File: src/rtl/fifo_arb_pkg.sv
// fifo_arb_pkg: shared parameter defaults and FSM state encoding for the FIFO write arbiter
package fifo_arb_pkg;
  localparam int NREQ_DEF = 4;
  localparam int DW_DEF = 8;
  localparam int MAX_BURST_DEF = 4;
  localparam int CNT_W_DEF = 16;
  typedef enum logic {IDLE = 1'b0, BURST = 1'b1} arb_state_e;
endpackage

File: src/rtl/rr_pick.sv
// rr_pick: first eligible index at or above rr_ptr, wrapping around
module rr_pick
  import fifo_arb_pkg::*;
#(
  parameter int N = NREQ_DEF,
  parameter int IW = $clog2(N)
) (
  input  logic [N-1:0]  eligible,
  input  logic [IW-1:0] rr_ptr,
  output logic          valid,
  output logic [IW-1:0] index
);
  function automatic logic [IW-1:0] wrap(input logic [IW-1:0] p, input int k);
    return IW'((int'(p) + k) % N);
  endfunction
  // scan offsets from farthest to nearest so the nearest eligible index wins
  always_comb begin
    valid = |eligible;
    index = '0;
    for (int k = N - 1; k >= 0; k--) begin
      if (eligible[wrap(rr_ptr, k)]) index = wrap(rr_ptr, k);
    end
  end
endmodule

File: src/rtl/fifo_write_arbiter.sv
// fifo_write_arbiter: burst-locked round-robin arbiter driving a FIFO write port
module fifo_write_arbiter
  import fifo_arb_pkg::*;
#(
  parameter int NREQ = NREQ_DEF,
  parameter int DW = DW_DEF,
  parameter int MAX_BURST = MAX_BURST_DEF,
  parameter int CNT_W = CNT_W_DEF
) (
  input  logic                     wclk,
  input  logic                     rst,
  input  logic [NREQ-1:0]          req,
  input  logic [NREQ*DW-1:0]       req_data,
  input  logic [NREQ-1:0]          enable,
  input  logic                     fifo_full,
  input  logic                     cnt_clr,
  input  logic [$clog2(NREQ)-1:0]  cnt_sel,
  output logic [NREQ-1:0]          gnt,
  output logic                     signal_write,
  output logic [DW-1:0]            write_data,
  output logic [$clog2(NREQ)-1:0]  owner,
  output logic                     busy,
  output logic [CNT_W-1:0]         cnt_out
);
  localparam int IW = $clog2(NREQ);
  localparam int BW = $clog2(MAX_BURST + 1);
  arb_state_e state;
  logic [BW-1:0] beats;
  logic [IW-1:0] rr_ptr, pick_idx, win_idx;
  logic [NREQ-1:0] eligible;
  logic pick_valid, hold, fire;
  logic [CNT_W-1:0] cnt [NREQ];
  rr_pick #(.N(NREQ), .IW(IW)) u_pick (
    .eligible(eligible),
    .rr_ptr(rr_ptr),
    .valid(pick_valid),
    .index(pick_idx)
  );
  assign eligible = req & enable;
  assign hold = state == BURST && eligible[owner] && beats < BW'(MAX_BURST);
  assign win_idx = hold ? owner : pick_idx;
  assign fire = rst && !fifo_full && (hold || pick_valid);
  assign gnt = fire ? NREQ'(1) << win_idx : '0;
  assign signal_write = fire;
  assign write_data = fire ? req_data[win_idx*DW +: DW] : '0;
  assign busy = state == BURST;
  assign cnt_out = cnt[cnt_sel];
  // burst FSM: keep the owner while it stays eligible, otherwise rotate; a full FIFO freezes everything
  always_ff @(posedge wclk or negedge rst) begin
    if (!rst) begin
      state <= IDLE;
      owner <= '0;
      rr_ptr <= '0;
      beats <= '0;
    end else if (!fifo_full) begin
      if (hold) beats <= beats + 1'b1;
      else if (pick_valid) begin
        state <= BURST;
        owner <= pick_idx;
        beats <= BW'(1);
        rr_ptr <= pick_idx == IW'(NREQ - 1) ? '0 : pick_idx + 1'b1;
      end else state <= IDLE;
    end
  end
  // per-requester saturating word counters; clear wins over a same-cycle grant
  always_ff @(posedge wclk or negedge rst) begin
    if (!rst) begin
      for (int i = 0; i < NREQ; i++) cnt[i] <= '0;
    end else begin
      for (int i = 0; i < NREQ; i++) begin
        if (cnt_clr) cnt[i] <= '0;
        else if (gnt[i] && !(&cnt[i])) cnt[i] <= cnt[i] + 1'b1;
      end
    end
  end
endmodule

File: config.mk
export PLATFORM = ihp-sg13g2
export DESIGN_NAME = fifo_write_arbiter
export DESIGN_NICKNAME = d
export VERILOG_FILES = /design/src/rtl/fifo_arb_pkg.sv /design/src/rtl/rr_pick.sv /design/src/rtl/fifo_write_arbiter.sv
export SDC_FILE = /design/constraint.sdc
export NUM_CORES = 1
export LEC_CHECK = 0
export BUFFER_PORTS_ARGS = -buffer_cell sg13g2_buf_2
export CORE_ASPECT_RATIO = 1.1
export CORE_UTILIZATION = 50
export CTS_CLUSTER_SIZE = 8
export DETAILED_ROUTE_END_ITERATION = 8
export GPL_TIMING_DRIVEN = 1
export PLACE_DENSITY = 0.72
export SYNTH_ARGS = -nofsm -noshare
export SYNTH_HDL_FRONTEND = slang
export SYNTH_HIERARCHICAL = 1
export SYNTH_SLANG_ARGS = --single-unit
export TNS_END_PERCENT = 30
File: constraint.sdc
create_clock -name wclk -period 2.77 [get_ports wclk]
set_input_delay 0.554 -clock wclk [delete_from_list [all_inputs] [get_ports wclk]]
set_output_delay 0.554 -clock wclk [all_outputs]
set_load 0.02 [all_outputs]
### Word-level counts from Yosys, hierarchy flattened

Cells that the tools add are included.

| cells by class | value |
|---|---|
| $add $sub $neg | 9 |
| multiply operators | 0 |
| div/mod/pow operators | 0 |
| $lt $le $gt $ge | 7 |
| equal/unequal tests | 1 |
| shift operators | 2 |
| mux-type cells | 32 |
| bitwise gates (word level) | 4 |
| reduce and logical (&&, ||, !) cells | 27 |

Operators with widths:

| kind | count |
|---|---|
| $mux 16 | 10 |
| $add 16x1->16 const B | 4 |
| $reduce_and 16->1 | 4 |
| $bmux 16 s2 | 1 |
| $shiftx 32x6->8 | 1 |
| $lt 2x3->1 const B | 5 |
| $mux 2 | 6 |
| $bmux 1 s2 | 5 |
| $reduce_bool 2->1 | 5 |
| $logic_and 1x1->1 | 8 |
| $mux 8 | 1 |
| $mux 1 | 6 |
| $mux 3 | 2 |
| $logic_not 1->1 | 5 |
| $add 2x1->2 const B | 2 |
| $add 2x2->2 const B | 2 |
| $and 4x4->4 | 1 |
| $mux 4 | 1 |
| $reduce_and 2->1 | 2 |
| $reduce_or 4->1 | 1 |
| $shl 1x2->4 const A | 1 |
| $add 3x1->3 const B | 1 |
| $ge 3x3->1 const B | 1 |
| $lt 3x3->1 const B | 1 |
| 5 further kinds | 6 |

| word-level totals | value |
|---|---|
| register bits after elaboration | 72 |
| bits in latches | 0 |
| bits in writable memories | 0 |
| ROM bits | 0 |
| output and inout bits | 32 |
| memories kept | 0 |

### Logic depth before layout (Yosys ltp)

Gate-level depths: netlist of the first run.

| logic depth | value |
|---|---|
| word-level depth | 13 |
| depth in mapped cells | 13 |

### By module

Netlist of the first run, hierarchy kept.

Modules (own cells, without submodules):

| module | instances | cells an instance | area an instance (um^2) | seq. area each (um^2) |
|---|---|---|---|---|
| fifo_write_arbiter | 1 | 552 | 8825.2 | 3527.2 |
| rr_pick | 1 | 13 | 132.5 | 0.0 |

### Worst setup path before layout of the first run

OpenSTA, ideal clock, no wires.

| timing | value |
|---|---|
| kind | input-to-output |
| start | in enable[1] |
| end | out write_data[0] |
| arrival | 1.798 ns |
| required time | 2.216 ns |
| path slack | 0.418 ns |
| cell stages on the path | 10 |
| buffers on the path | 1 |
| cells stage by stage | and2_1 nor2b_2 a21oi_1 a221oi_1 inv_1 a21oi_2 nor2_1 buf_2 mux2_1 a21o_1 |

| on the way | value |
|---|---|
| cells in the longest elaborated chain, start to end | 10 |

Ends and longest elaborated chain:

| element | line | source |
|---|---|---|
| start: declaration | fifo_write_arbiter.sv:14 | `input logic [NREQ-1:0] enable,` |
| $and 4x4->4 (*) | fifo_write_arbiter.sv:39 | `assign eligible = req & enable;` |
| $bmux 1 s2 | rr_pick.sv:21 | `if (eligible[wrap(rr_ptr, k)]) index = wrap(rr_ptr, k);` |
| $mux 1 (not written as such) | rr_pick.sv:21 |  |
| $mux 2 (3 in series) | rr_pick.sv:21 |  |
| $mux 2 (*) | rr_pick.sv:21 |  |
| via pick_idx[0] | fifo_write_arbiter.sv:29 | `logic [IW-1:0] rr_ptr, pick_idx, win_idx;` |
| $mux 2 (*) | fifo_write_arbiter.sv:41 | `assign win_idx = hold ? owner : pick_idx;` |
| $shiftx 32x6->8 (*) | fifo_write_arbiter.sv:45 | `assign write_data = fire ? req_data[win_idx*DW +: DW] : '0;` |
| $mux 8 (*) | fifo_write_arbiter.sv:45 |  |
| end: declaration | fifo_write_arbiter.sv:20 | `output logic [DW-1:0] write_data,` |

The timed path passes the listed nets; every way through them passes the cells marked *. The select of a mux whose other input is x is not followed.

### Worst setup path after layout of the first run

| timing | value |
|---|---|
| start | in enable[3] |
| end | out write_data[6] |

| on the way | value |
|---|---|
| cells in the longest elaborated chain, start to end | 10 |

Ends and longest elaborated chain:

| element | line | source |
|---|---|---|
| $and 4x4->4 (*) | fifo_write_arbiter.sv:39 |  |
| via eligible[3] | fifo_write_arbiter.sv:30 | `logic [NREQ-1:0] eligible;` |
| $bmux 1 s2 | rr_pick.sv:21 |  |
| $mux 1 (not written as such) | rr_pick.sv:21 |  |
| $mux 2 (3 in series) | rr_pick.sv:21 |  |
| $mux 2 (*) | rr_pick.sv:21 |  |
| via pick_idx[1] | fifo_write_arbiter.sv:29 |  |
| $mux 2 (*) | fifo_write_arbiter.sv:41 |  |
| $shiftx 32x6->8 (*) | fifo_write_arbiter.sv:45 |  |
| $mux 8 (*) | fifo_write_arbiter.sv:45 |  |

Marked as above.

==> results of run 1 <==
cells in the mapped netlist (4+ instances only):
master / number / share of area (%)
sg13g2_buf_8: 5 / 1.3
sg13g2_mux2_1: 32 / 6.5
sg13g2_a21o_1: 36 / 5.1
sg13g2_a21oi_1: 54 / 5.5
sg13g2_and4_1: 8 / 1.3
sg13g2_or3_1: 9 / 1.3
sg13g2_nand3b_1: 10 / 1.4
sg13g2_dfrbpq_1: 72 / 39
sg13g2_o21ai_1: 22 / 2.2
sg13g2_buf_1: 18 / 1.5
sg13g2_buf_2: 11 / 1.1
sg13g2_buf_4: 6 / 0.97
sg13g2_nor2b_1: 21 / 2.1
sg13g2_mux4_1: 16 / 6.8
sg13g2_nand4_1: 12 / 1.5
sg13g2_a221oi_1: 9 / 1.5
sg13g2_inv_1: 43 / 2.6
sg13g2_and2_1: 20 / 2.0
sg13g2_nor2_1: 41 / 3.3
sg13g2_nand3_1: 59 / 6.0
sg13g2_xnor2_1: 4 / 0.65
sg13g2_nand2_1: 21 / 1.7
sg13g2_nor3_1: 14 / 1.4
power by group:
| group | switching [mW] | total, mW | internal (mW) |
|---|---|---|---|
| Combinational | 0.342 | 0.600 | 0.258 |
| Sequential | 0.0411 | 1.52 | 1.48 |
| Clock | 0.291 | 0.735 | 0.444 |
timing repair:
item,in CTS,in global routing
hold buffers,0,0
endpoints found under the hold margin,0,0
setup buffers,0,4
setup endpoints to repair,0,9
resized for setup,0,1
cells in the final DEF (no fill, tap or decap), drive strengths merged:
cell type    n
and4         8
inv         51
a21o        36
nor2b       23
xnor2        4
nand2       22
mux4        16
and2        20
nor4         3
nor2        41
dfrbpq      72
a221oi       9
nand2b       3
or4          3
nand3b      10
and3         3
nor3        15
mux2        32
nand4       12
nand3       59
buf        154
a22oi        1
or3          9
o21ai       22
or2          3
a21oi       56
routing by layer:
| layer | share of wire [%] | global-route usage [%] | vias to the layer above | routed length [µm] |
|---|---|---|---|---|
| Metal1 | - | - | 2328 | - |
| Metal5 | 0.084 | 0 | - | 15 |
| Metal2 | 52 | 21.8 | 1991 | 9240 |
| Metal3 | 43 | 13.5 | 162 | 7720 |
| Metal4 | 4.8 | 0.222 | 2 | 848 |
worst max-delay path, stage by stage:
cell             delay, ns
sg13g2_buf_2          0.07
sg13g2_nand2_1        0.07
sg13g2_inv_1          0.08
sg13g2_nand3b_1       0.09
sg13g2_nand2b_1       0.06
sg13g2_a221oi_1       0.21
sg13g2_buf_1          0.13
sg13g2_o21ai_1        0.07
sg13g2_nand3_1        0.08
sg13g2_nand3_1        0.15
sg13g2_buf_1          0.19
sg13g2_a21oi_1        0.11
sg13g2_a21o_1         0.09
sg13g2_buf_2          0.10
cell families (layout without fill, tap and decap cells):
group / after synthesis / in the layout / share of synthesized area, %
compound gates: 124 / 124 / 14.7
buf+inv: 83 / 205 / 7.47
xor+xnor: 4 / 4 / 0.648
mux: 48 / 48 / 13.3
simple gates: 234 / 234 / 24.5
flops: 72 / 72 / 39.4
worst paths after layout:
check,to,startpoint,cells after the start
max,write_data[6],enable[3],14
min,beats[0],beats[0],2
max reg2reg,cnt[54],owner[1],10
min reg2reg,beats[0],beats[0],2
max in group asynchronous,cnt[32],rst,5
min in group asynchronous,beats[2],rst,1
state kept, by name, summed over array words and instances (netlist names):
name	cells
rr_ptr	2
cnt	64
busy	1
beats	3
owner	2
cell type report:
| cell class | instances | area, µm² |
|---|---|---|
| multi-input cells | 410 | 4770 |
| inverters | 43 | 234 |
| clock buffers | 17 | 392 |
| clock inverters | 8 | 43.5 |
| repair buffers | 137 | 1140 |
| flip-flops and latches | 72 | 3530 |
| fillers | 935 | 7210 |
==> results.txt, run 1 <==
antenna-violating nets left - 0
CTS tree - done
Reg clk slew, reported paths - 0.03 ns
DRT Pass-1 Iters - 4
GPL Wtd Cong - 0.594
Port Buffer Count - 77
starting density of the core - 51.8%
standard cell area after detailed placement - 9630 µm²
number of DRC violations after detailed routing - 0
final hold violations - 0
sequential cell area fraction in the yosys report - 39.4%
Period minus WS final - 2.60 ns
worst-case setup margin in the final layout - 0.166 ns
critical path type - primary input to primary output
GRT Resource Usage Total - 8.66%
outcome - finished with violations
critical-path maximum fanout - 8
global-route wire length before repair - 28400 µm
initial detailed-routing violation count - 254
Routed wire per std cell - 25.9 µm
clock insertion delay at the later pin of the skew report - 0.34 ns
chip width - 163 µm
number of global-route vias before repair - 4403
violated checks - fanout limit
flip-flop and latch count after synthesis - 72
die extent in y - 175 µm
cts bufs inserted - 17
startpoint types - primary input
Relative slew margins - 83.3%
total power per unit cell area - 283 nW/µm²
clock tree buffer depth - 2
number of max-slew violations in the final report - 0
Max rail drop VDD - 4.08 mV
average footprint of a synthesized cell - 15.9 µm²
CP arrival - 2.05 ns
number of nets produced by synthesis - 611
final worst path period share - 94.0%
vias per cell - 6.53
leading register cell type out of synthesis - sg13g2_dfrbpq_1
number of max-capacitance violations reported - 0
number of well taps - 0
leakage power summed over all cells - 500 nW
Final Net Count - 727
post-placement cell count - 658
required time reported for the critical path endpoint - 2.22 ns
share of cells above drive strength 1 - 15.0%
path class of the lowest-slack min-delay path - flip-flop to flip-flop
Post-DP HPWL - 14200 µm
count of non-filler cells in the finished layout - 687
Layout Utilization - 58.3%
total via count in the routed design - 4483
antenna violations before repair - 0
kind of end point of the critical path - primary output
gr ovfl total - 0
number of standard cells after synthesis - 565
measured slew at the worst slew-check pin - 0.420 ns
worst slack after detailed placement - 0.114 ns
finished layout cell area - 10100 µm²
Top-Level Pins - 78
total length of routed wires - 17800 µm
Die Outline Area - 28500 µm²
cell area after synthesis - 8960 µm²
Floorplan Core Area - 17300 µm²
Root Driver - sg13g2_buf_4
clock sinks - 72
H-tree depth - 4
count of yosys warnings during synthesis - 4
number of max-fanout violations in the final report - 1
largest net degree at the start of global routing - 17
Unique masters post-synth - 34
setup violation total in the final timing report - 0
post-layout total power - 2.86 mW
accumulated negative setup slack - 0 ns
area growth from synthesis to layout - 12.7%
final antenna diode count - 0
achievable clock frequency - 0.384 GHz
Worst Skew - 0.00607 ns
reg-to-reg setup timing slack - 0.68 ns
placement row count - 36
Final Hold Slack - 0.306 ns
(Power assumes the default switching activity.)
==> inputs of run 2 (changes only) <==
--- a/config.mk
+++ b/config.mk
@@ -8,10 +8,12 @@
 export BUFFER_PORTS_ARGS = -buffer_cell sg13g2_buf_2
 export CORE_ASPECT_RATIO = 1.1
 export CORE_UTILIZATION = 50
+export CTS_BUF_LIST = sg13g2_buf_8 sg13g2_buf_16
 export CTS_CLUSTER_SIZE = 8
 export DETAILED_ROUTE_END_ITERATION = 8
 export GPL_TIMING_DRIVEN = 1
 export PLACE_DENSITY = 0.72
+export SKIP_LAST_GASP = 1
 export SYNTH_ARGS = -nofsm -noshare
 export SYNTH_HDL_FRONTEND = slang
 export SYNTH_HIERARCHICAL = 1
==> run 2 against run 1 <==
Against the previous run: the run still ends with fanout limit unresolved; count of clock-buffer cells in the layout unchanged; sequential share of layout area decreased by 1.1 points; critical path depth unchanged; global-route usage increased by 0.36 points; final cell count decreased by 0.29%; sequential cell count unchanged; wire length increased by 4.0%; clock skew increased by 0.0019 ns; non-clock buffer count decreased by 2; register-to-register slack about the same.
==> results.txt, run 2 (synthesis results as in run 1) <==
measured slew at the worst slew-check pin - 0.416 ns
setup repair after global routing missed its margin - yes
total power per unit cell area - 321 nW/µm²
total of fill cells in the finished design - 917
area growth from synthesis to layout - 16.5%
die extent in y - 175 µm
biggest registers after layout - cnt x64, beats x3
violated checks - fanout limit
outcome - finished with violations
Metal3 Wirelength - 7740 µm
power share of the sequential group - 45.5%
kind of end point of the critical path - primary output
clock tree buffer depth - 2
number of global-route vias before repair - 4455
critical-path maximum fanout - 8
number of max-fanout violations in the final report - 1
quantity of gates resized following cts - 0
starting density of the core - 51.8%
clock sinks - 72
achievable clock frequency - 0.385 GHz
Post-DP HPWL - 14200 µm
Reg with most FFs - cnt
hold-fix buffer count after cts - 0
Root Driver - sg13g2_buf_8
global-route wire length before repair - 29400 µm
clock insertion delay at the later pin of the skew report - 0.30 ns
gr ovfl total - 0
post-CTS repair timing setup buffer count - 0
part of the power in combinational logic - 17.7%
Switching Fraction - 22.2%
Die Outline Area - 28500 µm²
vias per cell - 6.55
P_int - 2.61 mW
final hold violations - 0
setup violation total in the final timing report - 0
startpoint types - primary input
Reg clk slew, reported paths - 0.03 ns
share of cells above drive strength 1 - 14.9%
number of DRC violations after detailed routing - 0
Period minus WS final - 2.60 ns
critical path type - primary input to primary output
GPL Wtd Cong - 0.594
antenna violations before repair - 0
cts bufs inserted - 17
Final Net Count - 725
required time reported for the critical path endpoint - 2.22 ns
total length of routed wires - 18500 µm
Layout Utilization - 60.3%
number of flip-flops in the largest register - 64
most common cell after layout, fill and taps aside - sg13g2_buf_2
final worst path period share - 93.8%
Clock power frac - 36.8%
initial detailed-routing violation count - 335
standard cell area after detailed placement - 9630 µm²
antenna-violating nets left - 0
Relative slew margins - 83.4%
DRT Pass-1 Iters - 4
H-tree depth - 4
CTS tree - done
Worst Skew - 0.00796 ns
Floorplan Core Area - 17300 µm²
CP arrival - 2.04 ns
wire length on Metal4 - 780 µm
number of well taps - 0
leakage power summed over all cells - 488 nW
chip width - 163 µm
most frequent cells in the layout - sg13g2_buf_2, sg13g2_dfrbpq_1, sg13g2_nand3_1
number of max-slew violations in the final report - 0
worst-case setup margin in the final layout - 0.172 ns
worst slack after detailed placement - 0.114 ns
Metal2 layer wirelength in the final routing - 10000 µm
final antenna diode count - 0
GRT Resource Usage Total - 9.02%
total via count in the routed design - 4488
post-layout total power - 3.35 mW
Top-Level Pins - 78
number of max-capacitance violations reported - 0
reported net switching power - 0.746 mW
placement row count - 36
largest net degree at the start of global routing - 17
finished layout cell area - 10400 µm²
path class of the lowest-slack min-delay path - flip-flop to flip-flop
Max rail drop VDD - 4.90 mV
Routed wire per std cell - 27.0 µm
Port Buffer Count - 77
[run 2: area by class of cell]
type,instances,area (µm²),share of cell area [%]
sequential,72,3530,33.8
multi-input combinational,410,4760,45.6
inverter,43,234,2.24
clock inverter,8,43.5,0.417
timing repair buffer,135,1120,10.7
clock buffer,17,749,7.18
[run 2: routing by layer]
metal	part of all wire [%]	global-route usage, %	vias to the layer above
Metal1	-	-	2331
Metal2	54	23.5	2031
Metal3	42	13.6	126
Metal4	4.2	0.0317	0
Metal5	0	0	-
[run 2: worst max-delay path: stages]
cell and delay (ns):
sg13g2_buf_2 0.07, sg13g2_nand2_1 0.07, sg13g2_inv_1 0.08, sg13g2_nand3b_1 0.09, sg13g2_nand2b_1 0.06, sg13g2_a221oi_1 0.22
sg13g2_buf_1 0.13, sg13g2_o21ai_1 0.07, sg13g2_nand3_1 0.08, sg13g2_nand3_1 0.15, sg13g2_buf_1 0.19, sg13g2_a21oi_1 0.10
sg13g2_a21o_1 0.09, sg13g2_buf_2 0.10
[run 2: worst paths after layout]
check / start / end / slack [ns] / depth (start not counted)
max: enable[3] / write_data[3] / 0.17 / 14
min: beats[0] / beats[0] / 0.31 / 2
max reg2reg: owner[1] / cnt[54] / 0.68 / 10
min reg2reg: beats[0] / beats[0] / 0.31 / 2
max in group asynchronous: rst / cnt[35] / 1.21 / 5
min in group asynchronous: rst / beats[2] / 0.49 / 1
[run 2: power by group through the flow]
| stage | registers, mW | clock network (mW) | logic (mW) |
|---|---|---|---|
| final | 1.52 | 1.23 | 0.593 |
| after global routing | 1.53 | 1.29 | 0.653 |
| after CTS | 1.52 | 1.25 | 0.588 |
| after detailed placement | 1.53 | 0 | 0.585 |
| after global placement | 1.53 | 0 | 0.569 |
| after floorplan | 1.53 | 0 | 0.461 |
[run 2: per-stage QoR]
step	setup TNS (ns)	hold slack, ns	cells
final	0	0.305	685
after global routing	-0.00286	0.336	685
after CTS	0	0.307	683
after detailed placement	0	0.300	658
after global placement	0	0.289	658
after floorplan	0	0.272	565
==> inputs of run 3 (changes only) <==
--- a/config.mk
+++ b/config.mk
@@ -8,12 +8,12 @@
 export BUFFER_PORTS_ARGS = -buffer_cell sg13g2_buf_2
 export CORE_ASPECT_RATIO = 1.1
 export CORE_UTILIZATION = 50
-export CTS_BUF_LIST = sg13g2_buf_8 sg13g2_buf_16
-export CTS_CLUSTER_SIZE = 8
+export CTS_BUF_LIST = sg13g2_buf_8
 export DETAILED_ROUTE_END_ITERATION = 8
 export GPL_TIMING_DRIVEN = 1
 export PLACE_DENSITY = 0.72
 export SKIP_LAST_GASP = 1
+export SLEW_MARGIN = 20
 export SYNTH_ARGS = -nofsm -noshare
 export SYNTH_HDL_FRONTEND = slang
 export SYNTH_HIERARCHICAL = 1
==> run 3 against run 2 <==
Against the previous run: critical path type unchanged; largest power group unchanged; final cell count unchanged; critical endpoint unchanged; design area decreased by 3.3%; the run still ends with fanout limit unresolved; clock skew decreased by 0.0019 ns; fmax increased by 0.41%.
==> results.txt, run 3 (synthesis results as in run 1) <==
outcome - finished with violations
violated checks - fanout limit
critical path type - primary input to primary output
worst slack after detailed placement - 0.114 ns
Root Driver - sg13g2_buf_8
setup violation total in the final timing report - 0
startpoint types - primary input
Post-DP HPWL - 14200 µm
setup repair after global routing missed its margin - no
hold-fix buffer count after cts - 0
global-route wire length before repair - 28400 µm
Worst Skew - 0.00602 ns
critical-path maximum fanout - 8
leakage power summed over all cells - 501 nW
CP arrival - 2.03 ns
Routed wire per std cell - 26.0 µm
biggest registers after layout - cnt x64, beats x3
gr ovfl total - 0
final antenna diode count - 0
Die Outline Area - 28500 µm²
number of max-slew violations in the final report - 0
starting density of the core - 51.8%
quantity of gates resized following cts - 0
number of max-fanout violations in the final report - 1
Floorplan Core Area - 17300 µm²
die extent in y - 175 µm
initial detailed-routing violation count - 308
total length of routed wires - 17800 µm
kind of end point of the critical path - primary output
total via count in the routed design - 4462
number of global-route vias before repair - 4403
post-CTS repair timing setup buffer count - 0
GRT Resource Usage Total - 8.67%
GPL Wtd Cong - 0.594
largest net degree at the start of global routing - 17
total power per unit cell area - 283 nW/µm²
DRT Pass-1 Iters - 4
final hold violations - 0
chip width - 163 µm
Final Net Count - 725
Top-Level Pins - 78
area growth from synthesis to layout - 12.6%
Reg with most FFs - cnt
number of DRC violations after detailed routing - 0
share of cells above drive strength 1 - 14.9%
antenna-violating nets left - 0
Period minus WS final - 2.59 ns
total of fill cells in the finished design - 935
reg-to-reg setup timing slack - 0.71 ns
CTS tree - done
clock sinks - 72
H-tree depth - 4
Layout Utilization - 58.3%
clock insertion delay at the later pin of the skew report - 0.23 ns
cts bufs inserted - 17
required time reported for the critical path endpoint - 2.22 ns
placement row count - 36
most frequent cells in the layout - sg13g2_buf_2, sg13g2_dfrbpq_1, sg13g2_nand3_1
measured slew at the worst slew-check pin - 0.399 ns
finished layout cell area - 10100 µm²
antenna violations before repair - 0
path class of the lowest-slack min-delay path - flip-flop to flip-flop
Port Buffer Count - 77
clock tree buffer depth - 2
standard cell area after detailed placement - 9630 µm²
worst-case setup margin in the final layout - 0.183 ns
final worst path period share - 93.4%
Reg clk slew, reported paths - 0.03 ns
number of max-capacitance violations reported - 0
Relative slew margins - 84.1%
number of well taps - 0
accumulated negative setup slack - 0 ns
Max rail drop VDD - 4.06 mV
most common cell after layout, fill and taps aside - sg13g2_buf_2
post-layout total power - 2.86 mW
achievable clock frequency - 0.387 GHz
vias per cell - 6.51
number of flip-flops in the largest register - 64
## run 3: cell count changes in the layout (fill, tap and decap cells not counted)
cell / before / now
sg13g2_buf_8: 1 / 17
sg13g2_buf_16: 16 / 0
## run 3: critical path, stage by stage
cell             delay [ns]
sg13g2_buf_2           0.07
sg13g2_nand2_1         0.07
sg13g2_inv_1           0.08
sg13g2_nand3b_1        0.10
sg13g2_nand2b_1        0.06
sg13g2_a221oi_1        0.21
sg13g2_buf_1           0.13
sg13g2_o21ai_1         0.07
sg13g2_nand3_1         0.07
sg13g2_nand3_1         0.15
sg13g2_buf_1           0.18
sg13g2_a21oi_1         0.10
sg13g2_a21o_1          0.09
sg13g2_buf_2           0.10
## run 3: layout make-up
cell class                      count  area, µm²  share of cell area [%]
Clock buffer                       17        401                    3.97
Clock inverter                      8       43.5                   0.432
Inverter                           43        234                    2.32
Multi-Input combinational cell    410       4760                    47.2
Sequential cell                    72       3530                    35.0
Timing Repair Buffer              135       1120                    11.1
## run 3: routing by layer
metal	global-route usage (%)	part of all wire [%]	wire length [µm]	vias to the layer above
Metal1	-	-	-	2324
Metal3	13.6	44	7750	149
Metal4	0.222	4.6	820	0
Metal2	21.8	52	9240	1989
Metal5	0	0	0	-
## run 3: final timing paths
kind / from / endpoint / cells after the start
worst max-delay path: req[3] / write_data[3] / 14
worst min-delay path: beats[0] / beats[0] / 2
worst max register to register: owner[1] / cnt[54] / 10
worst min register to register: beats[0] / beats[0] / 2
max in group asynchronous: rst / cnt[32] / 5
min in group asynchronous: rst / beats[2] / 1
## run 3: through the flow
step                      hold slack, ns  cells
after floorplan                    0.272    565
after global routing               0.337    685
after detailed placement           0.300    658
after CTS                          0.307    683
after global placement             0.289    658
final                              0.305    685
## run 3: power by group
group | internal [mW] | total [mW] | switching [mW]
Sequential | 1.48 | 1.52 | 0.0412
Combinational | 0.252 | 0.589 | 0.337
Clock | 0.454 | 0.745 | 0.291
